## src/rtl/ext_dma_pkg.sv

```systemverilog
// rtl/ext_dma_pkg.sv - shared constants and helpers for the external DMA command dispatcher
package ext_dma_pkg;
  localparam int STS_INTERR = 4;
  localparam int STS_DECERR = 5;
  localparam int STS_SLVERR = 6;
  localparam int STS_OKAY   = 7;

  localparam logic [15:0] ERR_CNT_MAX = 16'hFFFF;

  function automatic int ch_width(input int num_ch);
    return (num_ch > 1) ? $clog2(num_ch) : 1;
  endfunction
endpackage

```

## src/rtl/ext_dma_order_fifo.sv

```systemverilog
// rtl/ext_dma_order_fifo.sv - channel-order FIFO with registered full/empty flags
module ext_dma_order_fifo #(
  parameter int W     = 1,
  parameter int DEPTH = 32
) (
  input  logic         clk,
  input  logic         rst_n,
  input  logic         push,
  input  logic         pop,
  input  logic [W-1:0] wdata,
  output logic [W-1:0] rdata,
  output logic         full,
  output logic         empty
);
  localparam int AW = $clog2(DEPTH);
  localparam int CW = AW + 1;

  logic [W-1:0]  mem_q [DEPTH];
  logic [AW-1:0] wr_ptr_q, wr_ptr_d, rd_ptr_q, rd_ptr_d;
  logic [CW-1:0] cnt_q, cnt_d;
  logic          full_q, full_d, empty_q, empty_d;
  logic          do_push, do_pop;

  // A push is refused whenever the registered full flag is set, even alongside a pop.
  always_comb begin
    do_push  = push && !full_q;
    do_pop   = pop && !empty_q;
    wr_ptr_d = wr_ptr_q + AW'(do_push);
    rd_ptr_d = rd_ptr_q + AW'(do_pop);
    cnt_d    = cnt_q + CW'(do_push) - CW'(do_pop);
    full_d   = (cnt_d == CW'(DEPTH));
    empty_d  = (cnt_d == '0);
  end

  always_ff @(posedge clk or negedge rst_n) begin
    if (!rst_n) begin
      wr_ptr_q <= '0;
      rd_ptr_q <= '0;
      cnt_q    <= '0;
      full_q   <= 1'b0;
      empty_q  <= 1'b1;
    end else begin
      wr_ptr_q <= wr_ptr_d;
      rd_ptr_q <= rd_ptr_d;
      cnt_q    <= cnt_d;
      full_q   <= full_d;
      empty_q  <= empty_d;
    end
  end

  always_ff @(posedge clk) begin
    if (do_push) mem_q[wr_ptr_q] <= wdata;
  end

  assign rdata = mem_q[rd_ptr_q];
  assign full  = full_q;
  assign empty = empty_q;
endmodule

```

## src/rtl/ext_dma_cmd_dispatch.sv

```systemverilog
// rtl/ext_dma_cmd_dispatch.sv - routes commands to NUM_CH datamovers, merges status in command order
// Optional status error tracking: EXT_DMA_STS_ERR_EN
module ext_dma_cmd_dispatch
  import ext_dma_pkg::*;
#(
  parameter int NUM_CH      = 2,
  parameter int CMD_W       = 104,
  parameter int STS_W       = 32,
  parameter int MAX_OUT     = 16,
  parameter int ORDER_DEPTH = 32
) (
  input  logic                    ap_clk,
  input  logic                    ap_rst_n,
  input  logic [CMD_W-1:0]        s_axis_cmd_tdata,
  input  logic [7:0]              s_axis_cmd_tdest,
  input  logic                    s_axis_cmd_tvalid,
  output logic                    s_axis_cmd_tready,
  output logic [NUM_CH*CMD_W-1:0] m_axis_cmd_tdata,
  output logic [NUM_CH-1:0]       m_axis_cmd_tvalid,
  input  logic [NUM_CH-1:0]       m_axis_cmd_tready,
  input  logic [NUM_CH*STS_W-1:0] s_axis_sts_tdata,
  input  logic [NUM_CH-1:0]       s_axis_sts_tvalid,
  output logic [NUM_CH-1:0]       s_axis_sts_tready,
  output logic [STS_W-1:0]        m_axis_sts_tdata,
  output logic                    m_axis_sts_tvalid,
  input  logic                    m_axis_sts_tready,
  output logic [STS_W/8-1:0]      m_axis_sts_tkeep,
  output logic                    m_axis_sts_tlast,
  output logic                    err_flag,
  output logic [15:0]             err_count
);
  localparam int         CH_W      = ch_width(NUM_CH);
  localparam logic [7:0] MAX_OUT_C = 8'(MAX_OUT);

  logic [CMD_W-1:0]  cmd_reg_q [NUM_CH];
  logic [CMD_W-1:0]  cmd_reg_d [NUM_CH];
  logic [NUM_CH-1:0] cmd_vld_q, cmd_vld_d;
  logic [7:0]        cnt_q [NUM_CH];
  logic [7:0]        cnt_d [NUM_CH];
  logic [STS_W-1:0]  sts_reg_q, sts_reg_d;
  logic              sts_vld_q, sts_vld_d;
  logic [STS_W-1:0]  sts_word [NUM_CH];
  logic [CH_W-1:0]   sel, head;
  logic              ord_full, ord_empty;
  logic              cmd_acc, sts_rdy, sts_acc;
  logic              unused_tdest;

  assign sel          = (NUM_CH == 1) ? '0 : s_axis_cmd_tdest[CH_W-1:0];
  assign unused_tdest = ^s_axis_cmd_tdest;

  for (genvar g = 0; g < NUM_CH; g++) begin : g_ch
    assign m_axis_cmd_tdata[g*CMD_W +: CMD_W] = cmd_reg_q[g];
    assign sts_word[g]                        = s_axis_sts_tdata[g*STS_W +: STS_W];
  end

  // Ready is held low through reset; the ready-to-ready path via m_axis_cmd_tready is intentional.
  always_comb begin
    s_axis_cmd_tready = ap_rst_n && !ord_full && (cnt_q[sel] < MAX_OUT_C) &&
                        (!cmd_vld_q[sel] || m_axis_cmd_tready[sel]);
    cmd_acc           = s_axis_cmd_tvalid && s_axis_cmd_tready;
    sts_rdy           = !ord_empty && (!sts_vld_q || m_axis_sts_tready);
    s_axis_sts_tready = '0;
    s_axis_sts_tready[head] = sts_rdy;
    sts_acc           = sts_rdy && s_axis_sts_tvalid[head];

    for (int c = 0; c < NUM_CH; c++) begin
      cmd_reg_d[c] = cmd_reg_q[c];
      cmd_vld_d[c] = cmd_vld_q[c] && !m_axis_cmd_tready[c];
      cnt_d[c]     = cnt_q[c];
      if (cmd_acc && sel == CH_W'(c)) begin
        cmd_reg_d[c] = s_axis_cmd_tdata;
        cmd_vld_d[c] = 1'b1;
        cnt_d[c]     = cnt_d[c] + 8'd1;
      end
      if (sts_acc && head == CH_W'(c)) cnt_d[c] = cnt_d[c] - 8'd1;
    end

    sts_vld_d = sts_acc || (sts_vld_q && !m_axis_sts_tready);
    sts_reg_d = sts_acc ? sts_word[head] : sts_reg_q;
  end

  always_ff @(posedge ap_clk or negedge ap_rst_n) begin
    if (!ap_rst_n) begin
      for (int c = 0; c < NUM_CH; c++) begin
        cmd_reg_q[c] <= '0;
        cnt_q[c]     <= '0;
      end
      cmd_vld_q <= '0;
      sts_reg_q <= '0;
      sts_vld_q <= 1'b0;
    end else begin
      for (int c = 0; c < NUM_CH; c++) begin
        cmd_reg_q[c] <= cmd_reg_d[c];
        cnt_q[c]     <= cnt_d[c];
      end
      cmd_vld_q <= cmd_vld_d;
      sts_reg_q <= sts_reg_d;
      sts_vld_q <= sts_vld_d;
    end
  end

  ext_dma_order_fifo #(.W(CH_W), .DEPTH(ORDER_DEPTH)) u_order_fifo (
    .clk   (ap_clk),
    .rst_n (ap_rst_n),
    .push  (cmd_acc),
    .pop   (sts_acc),
    .wdata (sel),
    .rdata (head),
    .full  (ord_full),
    .empty (ord_empty)
  );

  assign m_axis_cmd_tvalid = cmd_vld_q;
  assign m_axis_sts_tdata  = sts_reg_q;
  assign m_axis_sts_tvalid = sts_vld_q;
  assign m_axis_sts_tkeep  = '1;
  assign m_axis_sts_tlast  = 1'b1;

`ifdef EXT_DMA_STS_ERR_EN
  logic        err_flag_q, err_flag_d;
  logic [15:0] err_count_q, err_count_d;
  logic        sts_err;

  always_comb begin
    sts_err     = sts_acc && (sts_word[head][STS_INTERR] || sts_word[head][STS_DECERR] ||
                              sts_word[head][STS_SLVERR]);
    err_flag_d  = err_flag_q || sts_err;
    err_count_d = err_count_q;
    if (sts_err && err_count_q != ERR_CNT_MAX) err_count_d = err_count_q + 16'd1;
  end

  always_ff @(posedge ap_clk or negedge ap_rst_n) begin
    if (!ap_rst_n) begin
      err_flag_q  <= 1'b0;
      err_count_q <= '0;
    end else begin
      err_flag_q  <= err_flag_d;
      err_count_q <= err_count_d;
    end
  end

  assign err_flag  = err_flag_q;
  assign err_count = err_count_q;
`else
  assign err_flag  = 1'b0;
  assign err_count = '0;
`endif
endmodule

```

## config.mk

```make
export PLATFORM = asap7
export DESIGN_NAME = ext_dma_cmd_dispatch
export DESIGN_NICKNAME = d
export VERILOG_FILES = /design/src/rtl/ext_dma_pkg.sv /design/src/rtl/ext_dma_order_fifo.sv /design/src/rtl/ext_dma_cmd_dispatch.sv
export SDC_FILE = /design/constraint.sdc
export NUM_CORES = 1
export LEC_CHECK = 0
export ABC_AREA = 1
export BUFFER_PORTS_ARGS = -buffer_cell BUFx2_ASAP7_75t_R
export CAP_MARGIN = 40
export CORE_UTILIZATION = 54
export CORNER = TC
export CTS_BUF_LIST = BUFx4_ASAP7_75t_R BUFx8_ASAP7_75t_R BUFx16f_ASAP7_75t_R
export DETAILED_ROUTE_END_ITERATION = 6
export PLACE_DENSITY = 0.79
export REMOVE_ABC_BUFFERS = 1
export SLEW_MARGIN = 30
export SYNTH_ARGS = -nofsm -noshare
export SYNTH_HDL_FRONTEND = slang
export SYNTH_SLANG_ARGS = --single-unit
```

## constraint.sdc

```tcl
# times in ps, capacitances in fF
create_clock -name ap_clk -period 608 [get_ports ap_clk]
set_input_delay 0 -clock ap_clk [delete_from_list [all_inputs] [get_ports ap_clk]]
set_output_delay 0 -clock ap_clk [all_outputs]
set_load 0.5 [all_outputs]
```

# Word level (Yosys, flattened, before mapping)

Memories as Yosys holds them, arrays and structs flattened.
Cells that the tools add are included.

Flip-flop bits (word level): 277
Logic and storage cells: 82
Output and inout port bits: 268
Memories: 1
Bits in writable memories: 32

Muxes and demuxes: 22
Order comparisons: 6
Reduce and logical (&&, ||, !) cells: 27
$add $sub $neg: 8
Equal/unequal tests: 1
Bitwise gates (word level): 5

Memories:

| name               | words | bits a word | read ports | clocked after Yosys merged registers in | write ports | RTL line                 | text |
|---|---|---|---|---|---|---|---|
| u_order_fifo.mem_q | 32    | 1           | 1          | 0                                       | 1           | ext_dma_order_fifo.sv:18 | `logic [W-1:0] mem_q [DEPTH];` |

Operators by type and width:

| kind                | count |
|---|---|
| $mux 32             | 3 |
| $mux 8              | 7 |
| $add 8x1->8 const B | 2 |
| $logic_and 1x1->1   | 16 |
| $sub 8x1->8 const B | 2 |
| $mux 1              | 11 |
| $add 5x1->5         | 2 |
| $lt 8x5->1 const B  | 1 |
| $logic_not 1->1     | 7 |
| $add 6x1->6         | 1 |
| $eq 6x6->1 const B  | 1 |
| $logic_not 6->1     | 1 |
| $sub 6x1->6         | 1 |
| $ge 2x2->1 const B  | 2 |
| $lt 1x2->1 const B  | 2 |
| $not 1->2           | 2 |
| $logic_or 1x1->1    | 3 |
| $and 2x2->2         | 1 |
| $not 1->1           | 2 |
| $demux 1 s1         | 1 |
| $ge 1x1->1 const B  | 1 |

# Logic depth before layout (Yosys ltp)

Gate-level depths: netlist of run 1.

Word-level depth: 12
Mapped depth: 20
Gate-level depth less buffers: 18

# By module

A second synthesis of run 1 with hierarchy kept.

Cells, all modules: 1637
Area, all modules: 219.881 sq um

By module, submodules not included:

| module               | area each (sq um) | sequential area each (sq um) | instances | cells an instance |
|---|---|---|---|---|
| ext_dma_cmd_dispatch | 179.290           | 98.182                       | 1         | 1338 |
| ext_dma_order_fifo   | 40.591            | 16.155                       | 1         | 299 |

# Worst setup path after synthesis of run 1

Ideal clock, no wire load.

Kind: reg-to-reg
Start: reg u_order_fifo.rd_ptr_q[0]
End: reg u_order_fifo.empty_q, in the netlist u_order_fifo.empty
Period minus slack after synthesis: 513.7 ps
Required time: 586.8 ps
Path buffers: 2
Cell stages (with the launch flop): 19
Arrival time: 492.5 ps
Path slack: 94.3 ps
Cells stage by stage: DFFASRHQNx1 -> BUFx12f -> BUFx12f -> NAND2x1 -> AOI21x1 -> OAI21x1 -> AOI21x1 -> OAI21x1 -> AOI21x1 -> OAI21x1 -> NOR2x2 -> OAI21x1 -> FAx1 -> AO32x1 -> XOR2x2 -> OR3x1 -> NOR2x2 -> NAND3x2 -> NOR2x2

Cells in the longest elaborated chain, start to end: 7

RTL lines:

| item                                      | RTL line                   | text |
|---|---|---|
| start: declaration                        | ext_dma_order_fifo.sv:19   | `logic [AW-1:0] wr_ptr_q, wr_ptr_d, rd_ptr_q, rd_ptr_d;` |
| start signal: assignment                  | ext_dma_order_fifo.sv:44   | `rd_ptr_q <= rd_ptr_d;` |
| $mem_v2 32x1                              | -                          |  |
| $mux 1 (not written as such) (2 in a row) | ext_dma_cmd_dispatch.sv:64 | `sts_acc = sts_rdy && s_axis_sts_tvalid[head];` |
| $logic_and 1x1->1                         | ext_dma_cmd_dispatch.sv:64 |  |
| $logic_and 1x1->1                         | ext_dma_order_fifo.sv:27   | `do_pop = pop && !empty_q;` |
| $sub 6x1->6                               | ext_dma_order_fifo.sv:30   | `cnt_d = cnt_q + CW'(do_push) - CW'(do_pop);` |
| named net u_order_fifo.cnt_d[4]           | ext_dma_order_fifo.sv:20   | `logic [CW-1:0] cnt_q, cnt_d;` |
| $logic_not 6->1                           | ext_dma_order_fifo.sv:32   | `empty_d = (cnt_d == '0);` |
| named net u_order_fifo.empty_d            | ext_dma_order_fifo.sv:21   | `logic full_q, full_d, empty_q, empty_d;` |
| end signal: assignment                    | ext_dma_order_fifo.sv:47   | `empty_q <= empty_d;` |
| end: declaration                          | ext_dma_order_fifo.sv:21   |  |

The timed path passes the listed nets, and every way through them passes these cells. The select of a mux whose other input is x is not followed.
A chain may end at the register's enable or synchronous reset.

# Worst setup path in the final report of run 1

Same ends and word-level chain as after synthesis.

==> results_tabular.tex, run 1 <==
\begin{tabular}{lr}
\hline
Metric & Value \\
\hline
\multicolumn{2}{l}{\textbf{Run status}} \\
Status & complete, but fails checks \\
Failing checks & slew limit \\
\multicolumn{2}{l}{\textbf{Global route}} \\
Pin count of the biggest net entering global routing & 148 \\
Wire length of the first global-routing pass & 9970 µm \\
GRT Util Overall & 15.5\% \\
Via count of the first global-routing pass & 18700 \\
GRT Residual Overflow & 0 \\
\multicolumn{2}{l}{\textbf{Pwr}} \\
Peak supply drop & 4.81 mV \\
Total power divided by cell area & 10200 mW/mm² \\
Leakage Power & 239 nW \\
Power, Total & 3.44 mW \\
\multicolumn{2}{l}{\textbf{Critical path}} \\
Crit path arrival time & 628 ps \\
Buf/Inv on CP & 1 \\
Required time at the worst-slack endpoint & 686 ps \\
Delay of the slowest cell on the worst path & 103 ps \\
Critical path fanouts, max & 12 \\
Critical-path cell list & INVx3, NOR2x1, OAI21x1, AOI21x1, OAI21x1, NAND2x1, NOR2x1, OAI21x1, AOI21x1, NOR2x1, OAI21x1, FAx1, AO32x1, XOR2x2, OR3x1, NOR2x2, NAND3x2, NOR2x2 \\
Worst Setup Start Kind & register \\
Family of cells with the greatest summed delay on the critical path & compound AO/OA/AOI/OAI gates \\
Type of the setup path with the least slack & reg2reg \\
Number of cell instances on the worst register-to-register path & 18 \\
Library cell appearing most often on the critical path & OAI21x1\_ASAP7\_75t\_R \\
Slowest cell on crit path & DFFASRHQNx1\_ASAP7\_75t\_R \\
Endpoint kind of the worst setup timing path & register \\
Critical path depth & 18 \\
\multicolumn{2}{l}{\textbf{Synthesis}} \\
Share of synthesized area occupied by flip-flops and latches & 51.7\% \\
Seq cells post-synth & 309 \\
Avg Inst Size Synth & 0.137 µm² \\
Post-Synthesis Cell Area & 221 µm² \\
Count of synthesis-stage warnings from yosys & 1 \\
Synthesized instance count & 1615 \\
Count of distinct cell types in the synthesized netlist & 33 \\
\multicolumn{2}{l}{\textbf{Floorplan}} \\
DIE AREA & 495 µm² \\
Top-level port count & 452 \\
Initial cell density of the core & 54.8\% \\
Die Ht & 22.2 µm \\
Die extent in x & 22.2 µm \\
Cell Rows & 74 \\
Floorplan Core Area & 404 µm² \\
\multicolumn{2}{l}{\textbf{Worst hold path}} \\
Hold Crit Class & in2reg \\
Cell depth of the worst hold path & 7 \\
\multicolumn{2}{l}{\textbf{Layout}} \\
Count of nets after finishing & 3320 \\
Area grow syn2layout & 52.1\% \\
Total of fill cells in the finished design & 1303 \\
Fraction of final layout cells sized beyond drive strength 1 & 45.3\% \\
Share of the core filled with cells & 83.4\% \\
Non-Filler Instances & 3310 \\
Antenna cells & 0 \\
Layout Cell Area excl Fill & 337 µm² \\
\multicolumn{2}{l}{\textbf{CTS}} \\
Clock insertion delay at the later pin of the skew report & 99 ps \\
Post-CTS setup-driven buffer insertion count & 0 \\
Number of buffers inserted during clock tree synthesis & 37 \\
H-Tree Level Count & 2 \\
Clock sinks & 309 \\
CTS tree & built \\
Clock buffer depth & 3 \\
Post\_cts resized & 0 \\
Master cell of the clock root buffer & BUFx4\_ASAP7\_75t\_R \\
Clock slew at the register clock pins of the worst setup and hold paths & 15 ps \\
\multicolumn{2}{l}{\textbf{Detailed routing}} \\
Post-route DRC & 0 \\
Post-Route WL & 8090 µm \\
Drt pass-1 iters & 4 \\
Routed vias/inst & 6.72 \\
Routed len/inst & 2.45 µm \\
Number of nets still failing antenna checks after routing & 0 \\
Via total after detailed routing & 22200 \\
Detailed Route Iter0 Violations & 541 \\
\multicolumn{2}{l}{\textbf{Timing}} \\
Min setup slack post-route & 58.4 ps \\
Clock skew & 7.25 ps \\
Number of pins with negative max-slew slack in the final report & 43 \\
Normalized max-slew margin & -7.01\% \\
Max Clock Freq & 1.82 GHz \\
Post-layout min period & 550 ps \\
Transition time at the pin with the least slew margin & 342 ps \\
Part of the cycle the worst path needs & 90.4\% \\
Number of hold violations in the final report & 0 \\
Setup violators final & 0 \\
Unrepaired setup endpoints after global routing & no \\
\multicolumn{2}{l}{\textbf{Placement}} \\
Detailed-placement wirelength estimate & 3800 µm \\
Placement Setup Slack & 64.3 ps \\
Final GP Congestion & 0.586 \\
Placed Instances & 2405 \\
Number of buffers inserted by port buffering & 422 \\
Dpl cell area & 265 µm² \\
\multicolumn{2}{l}{\textbf{Run}} \\
Max capacitance violation total & 0 \\
\hline
\end{tabular}
[worst min-delay path, delay by kind of cell]
kind	cells	cell delay, ps
and+or+nand+nor	1	15
AOI/OAI and AO/OA	2	35
buffers and inverters	4	66
[logic make-up (layout without fill, tap and decap cells)]
| kind of cell | after synthesis | after routing | synth area share (%) |
|---|---|---|---|
| and+or+nand+nor | 467 | 467 | 19.1 |
| buffers and inverters | 406 | 1656 | 9.75 |
| adders and majority gates | 1 | 1 | 0.0922 |
| AOI/OAI and AO/OA | 392 | 392 | 16.6 |
| other | 2 | 299 | 0.0395 |
| DFF | 309 | 309 | 51.7 |
| xor gates and xnor gates | 38 | 38 | 2.75 |
[final timing paths]
check / from / slack [ps] / endpoint
worst min-delay path: s_axis_sts_tdata[0] / 5 / m_axis_sts_tdata[0]
worst max register to register: u_order_fifo.rd_ptr_q[0] / 58 / u_order_fifo.empty
min in group asynchronous: ap_rst_n / 10 / m_axis_cmd_tdata[125]
worst max-delay path: u_order_fifo.rd_ptr_q[0] / 58 / u_order_fifo.empty
worst min register to register: u_order_fifo.mem_q[11] / 67 / u_order_fifo.mem_q[11]
max in group asynchronous: ap_rst_n / 392 / m_axis_cmd_tdata[41]
[synthesized netlist by cell type]
cell type                count  area share, %
AO21x1_ASAP7_75t_R         297             12
XOR2x2_ASAP7_75t_R          24            1.7
OA21x2_ASAP7_75t_R          17           0.78
TIELOx1_ASAP7_75t_R          1          0.020
OR2x2_ASAP7_75t_R            7           0.28
AND2x2_ASAP7_75t_R           5           0.20
OR4x1_ASAP7_75t_R            1          0.046
NOR3x1_ASAP7_75t_R           2           0.14
BUFx3_ASAP7_75t_R            1          0.040
NAND2x2_ASAP7_75t_R          3           0.20
NAND3x2_ASAP7_75t_R          1           0.13
OAI21x1_ASAP7_75t_R         37            1.9
BUFx12f_ASAP7_75t_R          2           0.24
BUFx4f_ASAP7_75t_R           2           0.11
NAND2x1_ASAP7_75t_R         89            3.5
INVx1_ASAP7_75t_R          299            5.9
BUFx6f_ASAP7_75t_R           3           0.20
XNOR2x2_ASAP7_75t_R         14            1.0
AO32x1_ASAP7_75t_R           1          0.053
TIEHIx1_ASAP7_75t_R          1          0.020
AOI21x1_ASAP7_75t_R         40            2.1
INVx3_ASAP7_75t_R            1          0.033
DFFASRHQNx1_ASAP7_75t_R    277             47
OR3x1_ASAP7_75t_R            5           0.20
AND3x1_ASAP7_75t_R          47            1.9
NOR2x2_ASAP7_75t_R           4           0.26
DFFHQNx1_ASAP7_75t_R        32            4.2
FAx1_ASAP7_75t_R             1          0.092
NAND3x1_ASAP7_75t_R          8           0.58
NOR2x1_ASAP7_75t_R         295             12
BUFx4_ASAP7_75t_R            1          0.046
INVx2_ASAP7_75t_R            2          0.053
BUFx2_ASAP7_75t_R           95            3.1
[sequential cells by signal, summed over array words and instances (netlist names)]
signal                 flops
m_axis_cmd_tdata         208
m_axis_sts_tdata          32
u_order_fifo.empty         1
u_order_fifo.wr_ptr_q      5
u_order_fifo.mem_q        32
u_order_fifo.rd_ptr_q      5
cnt_q                     16
m_axis_cmd_tvalid          2
u_order_fifo.cnt_q         6
m_axis_sts_tvalid          1
u_order_fifo.full          1
[cells in the final DEF, fill, tap and decap left out, types with 2 or more instances in the layout]
master                   instances
BUFx2_ASAP7_75t_R             1258
INVx1_ASAP7_75t_R              299
AO21x1_ASAP7_75t_R             297
NOR2x1_ASAP7_75t_R             295
TIEHIx1_ASAP7_75t_R            282
DFFASRHQNx1_ASAP7_75t_R        277
NAND2x1_ASAP7_75t_R             89
AND3x1_ASAP7_75t_R              47
AOI21x1_ASAP7_75t_R             40
BUFx8_ASAP7_75t_R               38
OAI21x1_ASAP7_75t_R             37
DFFHQNx1_ASAP7_75t_R            32
BUFx4_ASAP7_75t_R               25
XOR2x2_ASAP7_75t_R              24
OA21x2_ASAP7_75t_R              17
TIELOx1_ASAP7_75t_R             17
BUFx3_ASAP7_75t_R               15
XNOR2x2_ASAP7_75t_R             14
NAND3x1_ASAP7_75t_R              8
OR2x2_ASAP7_75t_R                7
BUFx16f_ASAP7_75t_R              6
OR3x1_ASAP7_75t_R                5
AND2x2_ASAP7_75t_R               5
INVx2_ASAP7_75t_R                5
BUFx6f_ASAP7_75t_R               5
NOR2x2_ASAP7_75t_R               4
NAND2x2_ASAP7_75t_R              3
NOR3x1_ASAP7_75t_R               2
BUFx24_ASAP7_75t_R               2
[power by group]
| group | leakage (nW) | internal [mW] | switching, mW |
|---|---|---|---|
| combinational | 170 | 0.933 | 0.848 |
| sequential | 55.8 | 0.928 | 0.219 |
| clock | 12.5 | 0.289 | 0.223 |
[cell type report]
class	instances	area (µm²)	area share (%)
multi-input cells	898	85.3	25.3
well taps	148	4.32	1.28
tie cells	299	13.1	3.88
repair buffers	1288	96.9	28.8
clock inverters	3	0.175	0.0520
inverters	302	13.3	3.94
flip-flops and latches	309	114	34.0
clock buffers	63	9.35	2.78
[metal layers]
| layer | GRT usage (%) | up-vias | wire [µm] |
|---|---|---|---|
| M4 | 6.19 | 542 | 1230 |
| M1 | - | 7659 | - |
| M2 | 29.9 | 11400 | 2030 |
| M5 | 6.80 | 7 | 628 |
| M6 | 0 | 2 | 1 |
| M3 | 33.3 | 2651 | 4210 |
| M7 | 0 | - | 0 |
[timing repair]
item	CTS	global route
setup endpoints to repair	0	0
hold buffers	497	340
endpoints found under the hold margin	549	119
[stage by stage]
step	hold slack, ps	TNS, ps
floorplan	-26.7	-88363
global placement	8.73	0
detailed placement	7.14	0
CTS	-79.1	0
global route	0.0317	0
finish	4.87	0
(Power assumes the default switching activity.)
==> run 2, diff against run 1 <==
- CORE_UTILIZATION: 54 -> 55
- CTS_BUF_LIST: BUFx4_ASAP7_75t_R BUFx8_ASAP7_75t_R BUFx16f_ASAP7_75t_R -> BUFx8_ASAP7_75t_R
- PLACE_DENSITY: 0.79 -> 0.8
- clock period: 608 -> 680 ps (I/O delays scaled with it)
==> run 2 against run 1 <==
Effect of this change: the run now ends clean; utilization fell by 2.0 points; non-clock buffer count fell by 142; clock skew rose by 0.89 ps; die area fell by 1.6%; count of clock-buffer cells in the layout fell by 19; fmax fell by 7.7%; cell area fell by 3.2%; setup slack improved by 26 ps; total power fell by 13%; critical path depth did not move; largest power group unchanged.
==> results_tabular.tex, run 2 (synthesis results as in run 1) <==
\begin{tabular}{lr}
\hline
Metric & Value \\
\hline
\multicolumn{2}{l}{\textbf{CTS}} \\
CTS Hold Bufs & 493 \\
Number of buffers inserted during clock tree synthesis & 37 \\
CTS tree & built \\
Post-CTS setup-driven buffer insertion count & 0 \\
H-Tree Level Count & 2 \\
Clock sinks & 309 \\
Clock slew at the register clock pins of the worst setup and hold paths & 16 ps \\
Master cell of the clock root buffer & BUFx8\_ASAP7\_75t\_R \\
Clock insertion delay at the later pin of the skew report & 87 ps \\
Clock buffer depth & 3 \\
\multicolumn{2}{l}{\textbf{Floorplan}} \\
Cell Rows & 74 \\
DIE AREA & 487 µm² \\
Top-level port count & 452 \\
Initial cell density of the core & 55.3\% \\
Die Ht & 22.1 µm \\
Die extent in x & 22.1 µm \\
Floorplan Core Area & 400 µm² \\
\multicolumn{2}{l}{\textbf{Layout}} \\
Fraction of final layout cells sized beyond drive strength 1 & 42.1\% \\
Largest register FFs & 208 \\
Antenna cells & 0 \\
Most frequent cells in the layout & BUFx2\_ASAP7\_75t\_R, INVx1\_ASAP7\_75t\_R, AO21x1\_ASAP7\_75t\_R \\
Leading cell type in the layout, fill and taps excluded & BUFx2\_ASAP7\_75t\_R \\
Count of nets after finishing & 3178 \\
Area grow syn2layout & 47.3\% \\
Non-Filler Instances & 3165 \\
Layout Cell Area excl Fill & 326 µm² \\
\multicolumn{2}{l}{\textbf{Timing}} \\
Number of hold violations in the final report & 0 \\
Max Clock Freq & 1.68 GHz \\
Min setup slack post-route & 84.6 ps \\
Number of pins with negative max-slew slack in the final report & 0 \\
Normalized max-slew margin & 25.1\% \\
Clock skew & 8.14 ps \\
Part of the cycle the worst path needs & 87.6\% \\
Setup violators final & 0 \\
Unrepaired setup endpoints after global routing & no \\
Hold\_ws & 2.77 ps \\
Transition time at the pin with the least slew margin & 240 ps \\
Post-layout min period & 595 ps \\
\multicolumn{2}{l}{\textbf{Detailed routing}} \\
Routed vias/inst & 6.71 \\
M4 routed WL & 1110 µm \\
Via total after detailed routing & 21200 \\
Post-Route WL & 7410 µm \\
Number of nets still failing antenna checks after routing & 0 \\
Routed length on M2 & 1900 µm \\
Post-route DRC & 0 \\
M3 layer wire length in the routed design & 3920 µm \\
Drt pass-1 iters & 6 \\
Routed len/inst & 2.34 µm \\
Detailed Route Iter0 Violations & 544 \\
\multicolumn{2}{l}{\textbf{Placement}} \\
Number of buffers inserted by port buffering & 422 \\
Detailed-placement wirelength estimate & 3730 µm \\
Placed Instances & 2399 \\
Placement Setup Slack & 91.8 ps \\
Dpl cell area & 264 µm² \\
Final GP Congestion & 0.575 \\
\multicolumn{2}{l}{\textbf{Pwr}} \\
Total power divided by cell area & 9210 mW/mm² \\
Leakage Power & 227 nW \\
Peak supply drop & 4.12 mV \\
\multicolumn{2}{l}{\textbf{Critical path}} \\
Critical path origin & u\_order\_fifo.rd\_ptr\_q[0] \\
Number of cell instances on the worst register-to-register path & 18 \\
Crit path arrival time & 659 ps \\
Type of the setup path with the least slack & reg2reg \\
Critical path fanouts, max & 18 \\
Minimum setup slack among reg-to-reg paths & 85 ps \\
Worst Setup Start Kind & register \\
Last element of the critical path & u\_order\_fifo.full \\
Startpoint of the worst register-to-register path & u\_order\_fifo.rd\_ptr\_q[0] \\
Required time at the worst-slack endpoint & 743 ps \\
Endpoint of the most critical register-to-register path & u\_order\_fifo.full \\
Endpoint kind of the worst setup timing path & register \\
\multicolumn{2}{l}{\textbf{Run status}} \\
Status & finished, final reports clean \\
\multicolumn{2}{l}{\textbf{Global route}} \\
Via count of the first global-routing pass & 18400 \\
Wire length of the first global-routing pass & 9690 µm \\
Pin count of the biggest net entering global routing & 103 \\
GRT Util Overall & 15.5\% \\
GRT Residual Overflow & 0 \\
\multicolumn{2}{l}{\textbf{Run}} \\
Max capacitance violation total & 0 \\
\multicolumn{2}{l}{\textbf{Worst hold path}} \\
Hold Crit Class & in2reg \\
\hline
\end{tabular}
==> run 2: cell type report <==
class                      instances  area (µm²)
tap                              148        4.32
clock buffer                      44        7.70
multi-input combinational        898        85.3
inverter                         302        13.3
tie                              299        13.1
sequential                       309         114
fill                            1442        74.3
clock inverter                    19       0.962
timing repair buffer            1146        87.0
==> run 2: metal layers <==
metal	part of all wire (%)	up-vias	GRT usage, %
M1	-	7372	-
M2	26	11000	30.7
M3	53	2397	34.5
M4	15	495	5.18
M5	6.3	4	5.22
M6	0	0	0
M7	0	-	0
==> run 2: power by group <==
part	switching [mW]	internal [mW]	total, mW
logic	0.740	0.817	1.56
clock network	0.203	0.225	0.428
registers	0.189	0.830	1.02
total	1.13	1.87	3.00
==> run 2: per-stage QoR <==
| step | power (mW) | TNS (ps) | util, % |
|---|---|---|---|
| final | 3.00 | 0 | 81.4 |
| after floorplan | 1.89 | -69152 | - |
| after CTS | 2.76 | 0 | 77.2 |
| after global placement | 2.20 | 0 | 65.7 |
| after detailed placement | 2.24 | 0 | 66.1 |
| after global routing | 3.08 | 0 | 81.4 |
==> run 2: how the worst min path moves through the flow <==
| stage | from | to | slack [ps] | cells after the start |
|---|---|---|---|---|
| floorplan | ap_rst_n | u_order_fifo.empty | -27 | 0 |
| global placement | ap_rst_n | m_axis_cmd_tdata[59] | 17 | 1 |
| detailed placement | ap_rst_n | m_axis_cmd_tdata[130] | 17 | 1 |
| CTS | s_axis_cmd_tdata[34] | m_axis_cmd_tdata[34] | -63 | 2 |
| global route | s_axis_sts_tdata[12] | m_axis_sts_tdata[12] | 0.4 | 6 |
| finish | s_axis_sts_tdata[18] | m_axis_sts_tdata[18] | 3 | 6 |
==> run 2: critical path: stages, from the launching register on <==
cell	delay, ps
DFFASRHQNx1_ASAP7_75t_R	88
BUFx3_ASAP7_75t_R	54
OR2x2_ASAP7_75t_R	38
AOI21x1_ASAP7_75t_R	16
INVx1_ASAP7_75t_R	15
AOI21x1_ASAP7_75t_R	15
OAI21x1_ASAP7_75t_R	18
NAND2x1_ASAP7_75t_R	28
AOI21x1_ASAP7_75t_R	16
OAI21x1_ASAP7_75t_R	43
NOR2x2_ASAP7_75t_R	30
OAI21x1_ASAP7_75t_R	24
FAx1_ASAP7_75t_R	30
AO32x1_ASAP7_75t_R	42
XOR2x2_ASAP7_75t_R	29
OR3x1_ASAP7_75t_R	33
NOR2x2_ASAP7_75t_R	16
NAND3x2_ASAP7_75t_R	16
NOR2x2_ASAP7_75t_R	12
